File: src/rtl/plic_pkg.sv
// Shared definitions for the platform-level interrupt controller:
// register offsets relative to the base address, bus access-size
// encodings and the source-ID width helper.
package plic_pkg;

  localparam logic [31:0] OFF_PRIO    = 32'h0000_0000;
  localparam logic [31:0] OFF_PENDING = 32'h0000_1000;
  localparam logic [31:0] OFF_ENABLE  = 32'h0000_2000;
  localparam logic [31:0] OFF_THRESH  = 32'h0020_0000;
  localparam logic [31:0] OFF_CLAIM   = 32'h0020_0004;

  typedef enum logic [1:0] {
    WLEN_BYTE  = 2'b00,
    WLEN_HALF  = 2'b01,
    WLEN_WORD  = 2'b10,
    WLEN_DWORD = 2'b11
  } wlen_e;

  // Width needed to hold IDs 0..num_src (0 means "no source").
  function automatic int id_width(input int num_src);
    return $clog2(num_src + 1);
  endfunction

endpackage

File: src/rtl/plic_gateway.sv
// Per-source interrupt gateway. Tracks pending / in_flight / deferred for one
// source in level or edge mode. A claim always wins over a new request in the
// same cycle; a completion frees the gateway before new requests are looked
// at, so an edge arriving with its completion lands directly in pending.
module plic_gateway (
  input  logic clk,
  input  logic rstn,
  input  logic irq,
  input  logic mode,          // 1 = edge-triggered, 0 = level
  input  logic claim_hit,
  input  logic complete_hit,
  output logic pending
);

  logic pending_r;
  logic in_flight_r;
  logic deferred_r;
  logic irq_q_r;

  logic pending_n_s;
  logic in_flight_n_s;
  logic deferred_n_s;
  logic rise_s;

  assign rise_s  = irq & ~irq_q_r;
  assign pending = pending_r;

  // Next-state: claim/complete first, then fold in the incoming request.
  always_comb begin
    pending_n_s   = pending_r;
    in_flight_n_s = in_flight_r;
    deferred_n_s  = deferred_r;

    if (claim_hit) begin
      pending_n_s   = 1'b0;
      in_flight_n_s = 1'b1;
    end else if (complete_hit && in_flight_r) begin
      in_flight_n_s = 1'b0;
      if (deferred_r) begin
        pending_n_s  = 1'b1;
        deferred_n_s = 1'b0;
      end else begin
        pending_n_s  = pending_n_s;
      end
    end else begin
      in_flight_n_s = in_flight_n_s;
    end

    if (mode) begin
      // Only one deferred edge is kept; later edges while in flight are lost.
      if (rise_s && !in_flight_n_s) begin
        pending_n_s = 1'b1;
      end else if (rise_s) begin
        deferred_n_s = 1'b1;
      end else begin
        deferred_n_s = deferred_n_s;
      end
    end else begin
      if (irq && !in_flight_n_s) begin
        pending_n_s = 1'b1;
      end else begin
        pending_n_s = pending_n_s;
      end
    end
  end

  // Gateway state and edge-detect register, synchronous active-low reset.
  always_ff @(posedge clk) begin
    if (!rstn) begin
      pending_r   <= 1'b0;
      in_flight_r <= 1'b0;
      deferred_r  <= 1'b0;
      irq_q_r     <= 1'b0;
    end else begin
      pending_r   <= pending_n_s;
      in_flight_r <= in_flight_n_s;
      deferred_r  <= deferred_n_s;
      irq_q_r     <= irq;
    end
  end

endmodule

File: src/rtl/plic_multi.sv
// Platform-level interrupt controller for one hart context. Holds per-source
// priorities, an enable mask and a threshold, arbitrates the highest-priority
// eligible source (lowest ID on ties) and drives a registered machine
// external-interrupt request. Claim/complete share one bus register.
module plic_multi
  import plic_pkg::*;
#(
  parameter int          NUM_SRC   = 8,
  parameter int          PRIO_W    = 3,
  parameter logic [31:0] EDGE_MASK = 32'h0000_0000,
  parameter int          XLEN      = 64,
  parameter logic [31:0] BASE_ADDR = 32'h0C00_0000
) (
  input  logic               clk,
  input  logic               rstn,
  input  logic [31:0]        data_addr,
  input  logic               wen,
  input  logic               ren,
  input  logic [XLEN-1:0]    wdata,
  input  logic [1:0]         wlen,
  output logic [XLEN-1:0]    rdata,
  input  logic [NUM_SRC-1:0] irq,
  input  logic               hold_mem,
  output logic               external_interrupt
);

  localparam int ID_W = id_width(NUM_SRC);

  logic [31:0]        offset_s;
  logic               wr_word_s;
  logic               claim_sel_s;
  logic               claim_rd_s;
  logic               complete_s;
  logic [ID_W-1:0]    complete_id_s;

  logic [PRIO_W-1:0]  prio_r [NUM_SRC];
  logic [NUM_SRC-1:0] enable_r;
  logic [PRIO_W-1:0]  thresh_r;
  logic               ext_r;

  logic [NUM_SRC-1:0] pending_s;
  logic [ID_W-1:0]    best_id_s;
  logic [PRIO_W-1:0]  best_prio_s;
  logic [PRIO_W-1:0]  prio_rd_s;
  logic [XLEN-1:0]    rdata_s;

  assign offset_s      = data_addr - BASE_ADDR;
  assign wr_word_s     = wen && (wlen == WLEN_WORD);
  assign claim_sel_s   = (offset_s == OFF_CLAIM);
  // A simultaneous write takes the bus; the read then has no claim effect.
  assign claim_rd_s    = ren && !wen && claim_sel_s;
  assign complete_s    = wr_word_s && claim_sel_s &&
                         (wdata >= XLEN'(1)) && (wdata <= XLEN'(NUM_SRC));
  assign complete_id_s = wdata[ID_W-1:0];

  genvar g;
  generate
    for (g = 0; g < NUM_SRC; g++) begin : g_gw
      plic_gateway u_gw (
        .clk          (clk),
        .rstn         (rstn),
        .irq          (irq[g]),
        .mode         (EDGE_MASK[g]),
        .claim_hit    (claim_rd_s && (best_id_s == ID_W'(g + 1))),
        .complete_hit (complete_s && (complete_id_s == ID_W'(g + 1))),
        .pending      (pending_s[g])
      );
    end
  endgenerate

  // Priority registers for sources 1..NUM_SRC (source 0 has none).
  always_ff @(posedge clk) begin
    if (!rstn) begin
      for (int i = 0; i < NUM_SRC; i++) begin
        prio_r[i] <= '0;
      end
    end else begin
      for (int i = 0; i < NUM_SRC; i++) begin
        if (wr_word_s && (offset_s == OFF_PRIO + 32'(4 * (i + 1)))) begin
          prio_r[i] <= wdata[PRIO_W-1:0];
        end else begin
          prio_r[i] <= prio_r[i];
        end
      end
    end
  end

  // Enable mask and threshold registers; bit 0 of the enable vector is not stored.
  always_ff @(posedge clk) begin
    if (!rstn) begin
      enable_r <= '0;
      thresh_r <= '0;
    end else begin
      if (wr_word_s && (offset_s == OFF_ENABLE)) begin
        enable_r <= wdata[NUM_SRC:1];
      end else begin
        enable_r <= enable_r;
      end
      if (wr_word_s && (offset_s == OFF_THRESH)) begin
        thresh_r <= wdata[PRIO_W-1:0];
      end else begin
        thresh_r <= thresh_r;
      end
    end
  end

  // Arbiter: strict '>' while scanning upward keeps the lowest ID on ties;
  // a zero priority can never beat the initial zero, so it is never eligible.
  always_comb begin
    best_id_s   = '0;
    best_prio_s = '0;
    for (int i = 0; i < NUM_SRC; i++) begin
      if (pending_s[i] && enable_r[i] && (prio_r[i] > best_prio_s)) begin
        best_id_s   = ID_W'(i + 1);
        best_prio_s = prio_r[i];
      end else begin
        best_id_s   = best_id_s;
        best_prio_s = best_prio_s;
      end
    end
  end

  // Priority read mux; yields 0 for any address outside the priority block.
  always_comb begin
    prio_rd_s = '0;
    for (int i = 0; i < NUM_SRC; i++) begin
      prio_rd_s = prio_rd_s |
                  ((offset_s == OFF_PRIO + 32'(4 * (i + 1))) ? prio_r[i] : '0);
    end
  end

  // Combinational read data, zero when not reading.
  always_comb begin
    rdata_s = '0;
    if (ren) begin
      case (offset_s)
        OFF_PENDING: rdata_s = XLEN'({pending_s, 1'b0});
        OFF_ENABLE:  rdata_s = XLEN'({enable_r, 1'b0});
        OFF_THRESH:  rdata_s = XLEN'(thresh_r);
        OFF_CLAIM:   rdata_s = XLEN'(best_id_s);
        default:     rdata_s = XLEN'(prio_rd_s);
      endcase
    end else begin
      rdata_s = '0;
    end
  end

  assign rdata = rdata_s;

  // Registered interrupt request, frozen while the pipeline is stalled.
  always_ff @(posedge clk) begin
    if (!rstn) begin
      ext_r <= 1'b0;
    end else if (hold_mem) begin
      ext_r <= ext_r;
    end else begin
      ext_r <= (best_id_s != '0) && (best_prio_s > thresh_r);
    end
  end

  assign external_interrupt = ext_r;

endmodule

File: config.mk
export PLATFORM = ihp-sg13g2
export DESIGN_NAME = plic_multi
export DESIGN_NICKNAME = d
export VERILOG_FILES = /design/src/rtl/plic_pkg.sv /design/src/rtl/plic_gateway.sv /design/src/rtl/plic_multi.sv
export SDC_FILE = /design/constraint.sdc
export NUM_CORES = 1
export LEC_CHECK = 0
export ABC_CLOCK_PERIOD_IN_PS = 2500
export BUFFER_PORTS_ARGS = -buffer_cell sg13g2_buf_2
export CELL_PAD_IN_SITES_DETAIL_PLACEMENT = 1
export CELL_PAD_IN_SITES_GLOBAL_PLACEMENT = 1
export CORE_ASPECT_RATIO = 1.1
export CORE_MARGIN = 20
export CORE_UTILIZATION = 39
export DETAILED_ROUTE_END_ITERATION = 16
export PLACE_DENSITY = 0.84
export SLEW_MARGIN = 20
export SYNTH_ARGS = -nofsm -noshare
export SYNTH_HDL_FRONTEND = slang
export SYNTH_SLANG_ARGS = --single-unit
File: constraint.sdc
create_clock -name clk -period 2.5 [get_ports clk]
set_clock_uncertainty 0.15 [all_clocks]
set_input_delay 0.25 -clock clk [delete_from_list [all_inputs] [get_ports clk]]
set_output_delay 0.25 -clock clk [all_outputs]
set_load 0.05 [all_outputs]
File: ihp-sg13g2_excerpts/config.mk
# From ihp-sg13g2/config.mk (excerpt)
# A value set with ?= is a default, which the design's own settings replace.
export DONT_USE_CELLS += \
sg13g2_lgcp_1 \
sg13g2_sighold \
sg13g2_slgcp_1 \
sg13g2_dfrbp_2
export IO_PLACER_V ?= Metal2
export IO_PLACER_H ?= Metal3
export MIN_ROUTING_LAYER    ?= Metal2
export MAX_ROUTING_LAYER    ?= Metal5
File: ihp-sg13g2_excerpts/tech.lef
# From ihp-sg13g2/lef/sg13g2_tech.lef (excerpt)
LAYER Metal1
  TYPE ROUTING ;
  DIRECTION HORIZONTAL ;
  PITCH 0.42 ;
  WIDTH 0.16 ;
END Metal1
LAYER Metal2
  TYPE ROUTING ;
  DIRECTION VERTICAL ;
  PITCH 0.48 ;
  WIDTH 0.20 ;
END Metal2
LAYER Metal3
  TYPE ROUTING ;
  DIRECTION HORIZONTAL ;
  PITCH 0.42 ;
  WIDTH 0.20 ;
END Metal3
LAYER Metal4
  TYPE ROUTING ;
  DIRECTION VERTICAL ;
  PITCH 0.48 ;
  WIDTH 0.20 ;
END Metal4
LAYER Metal5
  TYPE ROUTING ;
  DIRECTION HORIZONTAL ;
  PITCH 0.42 ;
  WIDTH 0.20 ;
END Metal5
# From ihp-sg13g2/lef/sg13g2_stdcell.lef (excerpt)
SITE CoreSite
  CLASS CORE ;
  SIZE 0.48 BY 3.78 ;
END CoreSite
File: ihp-sg13g2_excerpts/setRC.tcl
# From ihp-sg13g2/setRC.tcl (excerpt)
# Resistance in kohm and capacitance in pF, per um of wire. Final timing uses extracted values instead.
set_layer_rc -layer Metal2 -resistance 2.53519E-03 -capacitance 1.69121E-04
set_layer_rc -layer Metal3 -resistance 1.54329E-03 -capacitance 1.82832E-04
set_layer_rc -layer Metal4 -resistance 6.31424E-04 -capacitance 1.66454E-04
set_layer_rc -layer Metal5 -resistance 6.84051E-04 -capacitance 8.57431E-05
set_wire_rc -signal -resistance 2.07259E-03 -capacitance 1.73072E-04
set_wire_rc -clock -resistance 2.48603E-03 -capacitance 1.44812E-04
File: ihp-sg13g2_excerpts/cells.lib
/* An excerpt, not the whole library; the values are those that the flow read. Cells: for some kinds
   of gate, the type with the most total area after synthesis. It also covers part of the worst
   setup path after synthesis. Delay tables are given for some arcs of that path, cut to the rows
   and columns near its slews and loads. Where several tables fit an arc's edges, the slowest sets
   its delay; tables that set no delay on this path are left out. Further tables are examples, with
   their first few index points only. Everything else is left out. */
/* ihp-sg13g2/lib/sg13g2_stdcell_typ_1p20V_25C.lib */
library (sg13g2_stdcell_typ_1p20V_25C) {
  delay_model : table_lookup;
  capacitive_load_unit (1,pf);
  leakage_power_unit : "1pW";
  time_unit : "1ns";
  voltage_unit : "1V";
  input_threshold_pct_fall : 50;
  input_threshold_pct_rise : 50;
  nom_temperature : 25;
  nom_voltage : 1.2;
  output_threshold_pct_fall : 50;
  output_threshold_pct_rise : 50;
  slew_lower_threshold_pct_fall : 20;
  slew_lower_threshold_pct_rise : 20;
  slew_upper_threshold_pct_fall : 80;
  slew_upper_threshold_pct_rise : 80;
  operating_conditions (sg13g2_stdcell_typ_1p20V_25C) {
    process : 1;
    temperature : 25;
    voltage : 1.2;
  }
  power_lut_template (POWER_7x7ds1) {
    variable_1 : input_transition_time;
    variable_2 : total_output_net_capacitance;
  }
  lu_table_template (TIMING_DELAY_7x7ds1) {
    variable_1 : input_net_transition;
    variable_2 : total_output_net_capacitance;
  }
  power_lut_template (passive_POWER_7x1ds1) {
    variable_1 : input_transition_time;
  }
  cell (sg13g2_a21oi_1) {
    area : 9.072;
    cell_leakage_power : 114.477;
    pin (Y) {
      direction : "output";
      function : "!((A1*A2)+B1)";
      max_capacitance : 0.3;
    }
    pin (A1) {
      direction : "input";
      capacitance : 0.00301392;
    }
    pin (A2) {
      direction : "input";
      capacitance : 0.00304949;
    }
    pin (B1) {
      direction : "input";
      capacitance : 0.00287829;
    }
  }
  cell (sg13g2_a221oi_1) {
    area : 14.5152;
    pin (Y) {
      direction : "output";
      function : "!((A1*A2)+(B1*B2)+C1)";
      max_capacitance : 0.3;
      timing () {
        related_pin : "A2";
        timing_sense : negative_unate;
        timing_type : combinational;
        when : "(A1 * B1 * !B2 * !C1)";
        cell_rise (TIMING_DELAY_7x7ds1) {
          index_1 ("0.0186, 0.0966");
          index_2 ("0.001, 0.0234");
          values ( \
            "0.118621, 0.318279", \
            "0.148888, 0.349803" \
          );
        }
      }
    }
    pin (A1) {
      direction : "input";
      capacitance : 0.00296655;
    }
    pin (A2) {
      direction : "input";
      capacitance : 0.00300247;
    }
    pin (B1) {
      direction : "input";
      capacitance : 0.00292453;
    }
    pin (B2) {
      direction : "input";
      capacitance : 0.00302059;
    }
    pin (C1) {
      direction : "input";
      capacitance : 0.0028559;
    }
  }
  cell (sg13g2_and3_2) {
    area : 12.7008;
    pin (X) {
      direction : "output";
      function : "(A*B*C)";
      max_capacitance : 0.6;
      timing () {
        related_pin : "B";
        timing_sense : positive_unate;
        timing_type : combinational;
        cell_rise (TIMING_DELAY_7x7ds1) {
          index_1 ("0.0186, 0.0966");
          index_2 ("0.001, 0.0468");
          values ( \
            "0.121094, 0.210044", \
            "0.153584, 0.242931" \
          );
        }
      }
    }
    pin (A) {
      direction : "input";
      capacitance : 0.00255446;
    }
    pin (B) {
      direction : "input";
      capacitance : 0.00252396;
    }
    pin (C) {
      direction : "input";
      capacitance : 0.00252784;
    }
  }
  cell (sg13g2_buf_1) {
    area : 7.2576;
    cell_leakage_power : 110.317;
    pin (X) {
      direction : "output";
      function : "A";
      max_capacitance : 0.3;
      timing () {
        related_pin : "A";
        timing_sense : positive_unate;
        timing_type : combinational;
        cell_rise (TIMING_DELAY_7x7ds1) {
          index_1 ("0.0186, 0.0966, 0.174");
          index_2 ("0.001, 0.0234, 0.039");
          values ( \
            "0.0497009, 0.115315, 0.158891", \
            "0.0829743, 0.149228, 0.192875", \
            "0.103788, 0.170779, 0.214343" \
          );
        }
      }
      internal_power () {
        related_pin : "A";
        rise_power (POWER_7x7ds1) {
          index_1 ("0.0186, 0.0966");
          index_2 ("0.001, 0.0234");
          values ( \
            "0.00571442, 0.00612442", \
            "0.00544305, 0.00577911" \
          );
        }
      }
    }
    pin (A) {
      direction : "input";
      capacitance : 0.00226339;
    }
  }
  cell (sg13g2_dfrbpq_1) {
    area : 48.9888;
    cell_leakage_power : 510.516;
    pin (Q) {
      direction : "output";
      function : "IQ";
      max_capacitance : 0.3;
      timing () {
        related_pin : "CLK";
        timing_sense : non_unate;
        timing_type : rising_edge;
        cell_rise (TIMING_DELAY_7x7ds1) {
          index_1 ("0.0186, 0.0966, 0.174");
          index_2 ("0.001, 0.0234");
          values ( \
            "0.156312, 0.221556", \
            "0.193883, 0.259702", \
            "0.219552, 0.28525" \
          );
        }
      }
    }
    pin (CLK) {
      direction : "input";
      capacitance : 0.00276968;
      internal_power () {
        rise_power (passive_POWER_7x1ds1) {
          index_1 ("0.0186, 0.0966");
          values ( \
            "0.0110468, 0.0106605" \
          );
        }
      }
    }
    pin (D) {
      direction : "input";
      capacitance : 0.00141962;
    }
    pin (RESET_B) {
      direction : "input";
      capacitance : 0.00508666;
    }
    ff (IQ,IQN) {
      clear : "RESET_B'";
      clocked_on : "CLK";
      next_state : "D";
    }
  }
  cell (sg13g2_nand3_1) {
    area : 9.072;
    pin (Y) {
      direction : "output";
      function : "!(A*B*C)";
      max_capacitance : 0.3;
      timing () {
        related_pin : "B";
        timing_sense : negative_unate;
        timing_type : combinational;
        cell_fall (TIMING_DELAY_7x7ds1) {
          index_1 ("0.174, 0.3294");
          index_2 ("0.001, 0.0234, 0.039");
          values ( \
            "0.0964369, 0.254611, 0.349713", \
            "0.119542, 0.308527, 0.411013" \
          );
        }
      }
    }
    pin (A) {
      direction : "input";
      capacitance : 0.00287977;
    }
    pin (B) {
      direction : "input";
      capacitance : 0.00300949;
    }
    pin (C) {
      direction : "input";
      capacitance : 0.00297917;
    }
  }
  cell (sg13g2_o21ai_1) {
    area : 9.072;
    pin (Y) {
      direction : "output";
      function : "!((A1+A2)*B1)";
      max_capacitance : 0.3;
      timing () {
        related_pin : "A1";
        timing_sense : negative_unate;
        timing_type : combinational;
        cell_rise (TIMING_DELAY_7x7ds1) {
          index_1 ("0.0186, 0.0966, 0.174");
          index_2 ("0.039, 0.0648");
          values ( \
            "0.330984, 0.508018", \
            "0.363672, 0.540956", \
            "0.391799, 0.569293" \
          );
        }
      }
    }
    pin (A1) {
      direction : "input";
      capacitance : 0.00337155;
    }
    pin (A2) {
      direction : "input";
      capacitance : 0.0033406;
    }
    pin (B1) {
      direction : "input";
      capacitance : 0.00320963;
    }
  }
  cell (sg13g2_or2_1) {
    area : 9.072;
    pin (X) {
      direction : "output";
      function : "(A+B)";
      max_capacitance : 0.3;
      timing () {
        related_pin : "A";
        timing_sense : positive_unate;
        timing_type : combinational;
        cell_rise (TIMING_DELAY_7x7ds1) {
          index_1 ("0.0966, 0.174, 0.3294");
          index_2 ("0.001, 0.0234, 0.039");
          values ( \
            "0.0935304, 0.160028, 0.203514", \
            "0.117497, 0.184864, 0.228309", \
            "0.152188, 0.221451, 0.264793" \
          );
        }
      }
    }
    pin (A) {
      direction : "input";
      capacitance : 0.00246875;
    }
    pin (B) {
      direction : "input";
      capacitance : 0.00229712;
    }
  }
}
### Cells and area after synthesis, for the excerpt's cell types

Instances and area
* dfrbpq_1: count 52, area of all instances 2547.4 um^2
* buf_1: count 80, area of all instances 580.6 um^2
* a21oi_1: count 59, area of all instances 535.2 um^2
* o21ai_1: count 43, area of all instances 390.1 um^2
* nand3_1: count 41, area of all instances 372.0 um^2
* a221oi_1: count 12, area of all instances 174.2 um^2
* or2_1: count 8, area of all instances 72.6 um^2
* and3_2: count 1, area of all instances 12.7 um^2
* types not in the excerpt (28): count 376, area of all instances 3684.2 um^2
* total: count 672, area of all instances 8369.0 um^2

### Cell delays on the worst setup path before layout

OpenSTA, ideal clock, no wires.

* path kind: reg-to-output
* launch clock arrival: 0.0000 ns

Arc by arc
* dfrbpq_1: pins CLK to Q, edge in and out rise to rise, input slew 0.0000 ns, fanout 1, load capacitance 0.0173 pF, arc delay 0.1948 ns, arrival at the output 0.1948 ns
* buf_16: pins A to X, edge in and out rise to rise, input slew 0.0798 ns, fanout 8, load capacitance 0.0262 pF, arc delay 0.0906 ns, arrival at the output 0.2854 ns
* and3_2: pins B to X, edge in and out rise to rise, input slew 0.0234 ns, fanout 1, load capacitance 0.0087 pF, arc delay 0.1381 ns, arrival at the output 0.4235 ns
* buf_8: pins A to X, edge in and out rise to rise, input slew 0.0450 ns, fanout 10, load capacitance 0.0322 pF, arc delay 0.0809 ns, arrival at the output 0.5044 ns
* a221oi_1: pins A2 to Y, edge in and out rise to fall, input slew 0.0306 ns, fanout 3, load capacitance 0.0078 pF, arc delay 0.0910 ns, arrival at the output 0.5954 ns
* nand2b_1: pins A_N to Y, edge in and out fall to fall, input slew 0.0946 ns, fanout 2, load capacitance 0.0059 pF, arc delay 0.1152 ns, arrival at the output 0.7106 ns
* a221oi_1: pins A2 to Y, edge in and out fall to rise, input slew 0.0521 ns, fanout 2, load capacitance 0.0055 pF, arc delay 0.1716 ns, arrival at the output 0.8822 ns
* or2_1: pins A to X, edge in and out rise to rise, input slew 0.1429 ns, fanout 4, load capacitance 0.0120 pF, arc delay 0.1407 ns, arrival at the output 1.0229 ns
* a21oi_1: pins A2 to Y, edge in and out rise to fall, input slew 0.0612 ns, fanout 3, load capacitance 0.0090 pF, arc delay 0.0948 ns, arrival at the output 1.1176 ns
* nand4_1: pins C to Y, edge in and out fall to rise, input slew 0.0807 ns, fanout 1, load capacitance 0.0028 pF, arc delay 0.0645 ns, arrival at the output 1.1821 ns
* a21o_1: pins A2 to X, edge in and out rise to rise, input slew 0.0454 ns, fanout 1, load capacitance 0.0023 pF, arc delay 0.1002 ns, arrival at the output 1.2823 ns
* buf_1: pins A to X, edge in and out rise to rise, input slew 0.0264 ns, fanout 5, load capacitance 0.0151 pF, arc delay 0.0944 ns, arrival at the output 1.3767 ns
* nand4_1: pins A to Y, edge in and out rise to fall, input slew 0.0710 ns, fanout 2, load capacitance 0.0058 pF, arc delay 0.1139 ns, arrival at the output 1.4906 ns
* a221oi_1: pins B1 to Y, edge in and out fall to rise, input slew 0.1069 ns, fanout 2, load capacitance 0.0118 pF, arc delay 0.2236 ns, arrival at the output 1.7142 ns
* nand3_1: pins B to Y, edge in and out rise to fall, input slew 0.2155 ns, fanout 3, load capacitance 0.0098 pF, arc delay 0.1682 ns, arrival at the output 1.8825 ns
* o21ai_1: pins A1 to Y, edge in and out fall to rise, input slew 0.1257 ns, fanout 1, load capacitance 0.0500 pF, arc delay 0.4499 ns, arrival at the output 2.3323 ns

* data arrival time: 2.3323 ns
* data required time: 2.1000 ns
* slack: -0.2323 ns

==> impl_metrics.py <==
metrics = {
    "run_status": {
        "status": "finished, violations left",
        "violations": "setup timing",
    },
    "detailed_routing": {
        "drc_errors": 0,
        "wl_metal4_um": 4890,
        "first_pass_iters": 5,
        "wl_per_cell_um": 35.6,
        "drt_iter0_markers": 663,
        "ant_nets": 0,
        "vias_per_cell": 6.66,
        "drt_wl_total_um": 37000,
        "wl_metal3_um": 15200,
        "routed-via-count": 6902,
        "metal2Wirelength_um": 16800,
    },
    "sta": {
        "finalSetupTns_ns": -13.44,
        "fmax_ghz": 0.298,
        "setup_slack_ns": -0.856,
        "finalHoldViolations": 0,
        "finalMaxSlewViolations": 0,
        "setup_viol": 21,
        "rsz0062_at_grt": "yes",
        "max_slew.worst_pin.slew_ns": 0.367,
        "fin_crit_ns": 3.36,
        "period_share_pct": 134,
        "drv_fanout": 0,
        "slew_headroom_pct": 85.4,
    },
    "grt": {
        "gr-total-overflow": 0,
        "grt_pass1_vias": 6776,
        "antenna_found_initial": 0,
        "grt_usage_pct": 13.9,
        "grt_pass1_wl_um": 52900,
        "grt_max_degree": 9,
    },
    "setup_path": {
        "reg2reg_depth": 21,
        "start_kind": "register",
        "arrival_ns": 2.96,
        "endpoint_kind": "primary output",
        "crit_fanout": 7,
        "required_ns": 2.10,
        "critPathKind": "reg2out",
        "reg2reg_setup_slack_ns": -0.64,
    },
    "floorplan": {
        "start_util_pct": 40.8,
        "die_y_um": 194,
        "die_area_um2": 34800,
        "io_pins": 176,
        "core_um2": 20500,
        "placementRows": 39,
        "die_w_um": 180,
        "num_tap_cells": 0,
    },
    "yosys": {
        "ys_ff_latch": 52,
        "synth_warnings": 1,
        "yosysUniqueCellTypes": 36,
        "avgSynthCellArea_um2": 12.5,
        "ys_seq_area_share_pct": 30.4,
        "netlist_instances": 672,
        "netlist_area_um2": 8370,
        "synth_ff_type": "dfrbpq_1",
    },
    "finish": {
        "antenna_cells": 0,
        "fin_nets": 1143,
        "fin_area_um2": 11600,
        "layout_common_cells": "192 x buf_1, 136 x buf_2, 57 x nand2_1, 55 x tielo, 52 x tiehi",
        "n_fill_cell": 1621,
        "layout_commonest_cell": "buf_1",
        "final_cells": 1037,
        "syn_to_final_growth_pct": 38.5,
        "drive_above_1_share_pct": 19.1,
    },
    "placed_design": {
        "dp_hpwl_um": 24700,
        "placed_area_um2": 10500,
        "pre_cts_ws_ns": -0.391,
        "gp_congestion": 0.660,
        "io_buffers": 120,
        "place_inst": 950,
    },
    "clock_network": {
        "cts_tree": "done",
        "cts.path.max_buffers": 2,
        "cts.sinks": 52,
        "cts_root_buf": "buf_8",
        "clk_pin_slew_worst_paths_ns": 0.03,
        "tritoncts.num_buffers": 9,
        "htreeDepth": 3,
        "clock_latency_ns": 0.19,
    },
    "min_path": {
        "min_path_cells": 3,
        "hp-class": "in2reg",
    },
    "pwr": {
        "powerDensity_nw_per_um2": 164,
        "power_w": 0.00190,
        "irDropWorstVdd_uv": 5030,
        "power.leakage_nw": 480,
    },
    "flow_run": {
        "cap_viol_max_count": 0,
    },
}
-- timing repair --
action / 4_1_cts / 5_1_grt
resized for setup: 33 / 13
setup buffers: 82 / 21
endpoints found under the setup margin: 21 / 26
pin swaps: 28 / 32
hold buffers: 0 / 0
-- metrics by stage --
stage | utilization [%] | hold slack (ns)
CTS | 56.0 | 0.0986
detailed placement | 51.4 | 0.156
floorplan | - | 0.132
global placement | 51.4 | 0.147
global route | 56.5 | 0.112
finish | 56.5 | 0.113
-- report_power, final --
part	internal [W]	total (W)	switching (W)
sequential	0.00113	0.00114	0.00000740
combinational	0.0000618	0.000221	0.000160
clock	0.000284	0.000534	0.000249
-- state kept, by name (all words and copies together) (netlist names) --
signal and flops:
thresh_r 3, g_gw.u_gw.pending 8, g_gw.u_gw.in_flight_r 8, external_interrupt 1, enable_r 8, prio_r 24
-- metal layers --
layer | track usage (%) | share of wire, % | vias up
Metal2 | 34.6 | 45 | 3317
Metal4 | 2.88 | 13 | 9
Metal5 | 0 | 0.30 | -
Metal3 | 20.2 | 41 | 566
Metal1 | - | - | 3010
-- cell type report --
cell class              instances  area, µm²  share of cell area [%]
repair buffers                337       2870                    24.7
inverters                      24        134                    1.16
tie cells                     107        777                    6.70
clock inverters                 4       21.8                   0.188
flip-flops and latches         52       2560                    22.1
multi-input cells             501       5000                    43.1
clock buffers                  12        234                    2.02
-- cell families (layout without fill, tap and decap cells) --
family                    Yosys count  in the layout  synth area share [%]
AOI/OAI and AO/OA                 159            159                  19.5
xor gates and xnor gates            1              1                 0.173
buffers and inverters             117            377                  11.1
DFF                                52             52                  30.4
muxes                              11             11                  2.38
other                               2            107                 0.173
and+or+nand+nor                   330            330                  36.2
-- final timing paths --
check / from / endpoint
worst max-delay path: g_gw[0].u_gw.pending$_SDFFE_PN0P_ / rdata[2]
worst min register to register: g_gw[4].u_gw.in_flight_r$_SDFF_PN0_ / g_gw[4].u_gw.in_flight_r$_SDFF_PN0_
worst max register to register: g_gw[0].u_gw.pending$_SDFFE_PN0P_ / g_gw[5].u_gw.pending$_SDFFE_PN0P_
worst min-delay path: wdata[6] / enable_r[5]$_SDFFE_PN0P_
-- critical path: stages, from the launching register on --
cell	delay (ns)
dfrbpq_2	0.21
and3_2	0.15
buf_2	0.10
nor2_1	0.18
a21oi_2	0.14
nor2_1	0.20
nand3b_1	0.17
a221oi_1	0.15
buf_2	0.12
nand3_1	0.14
nand3_1	0.12
buf_1	0.10
nand4_1	0.14
buf_1	0.11
a221oi_1	0.15
buf_2	0.13
nand3_1	0.09
buf_4	0.11
o21ai_1	0.11
buf_4	0.16
-- cell usage after synthesis, types with 8 or more instances --
master    instances  area, µm²
nand4_1          29        316
nand3_1          41        372
nand2_1          59        428
or2_1             8       72.6
nor3_1           16        145
nand2b_1         20        181
and2_1           28        254
buf_1            80        581
a21o_1           21        267
inv_1            23        125
nor2b_1          14        127
and3_1           17        216
nor2_1           51        370
o21ai_1          43        390
mux2_1           11        200
a221oi_1         12        174
a21oi_1          59        535
dfrbpq_1         52       2550
nor4_1           29        316
a22oi_1          22        239
Note: power is estimated with default switching activity, not from simulation.
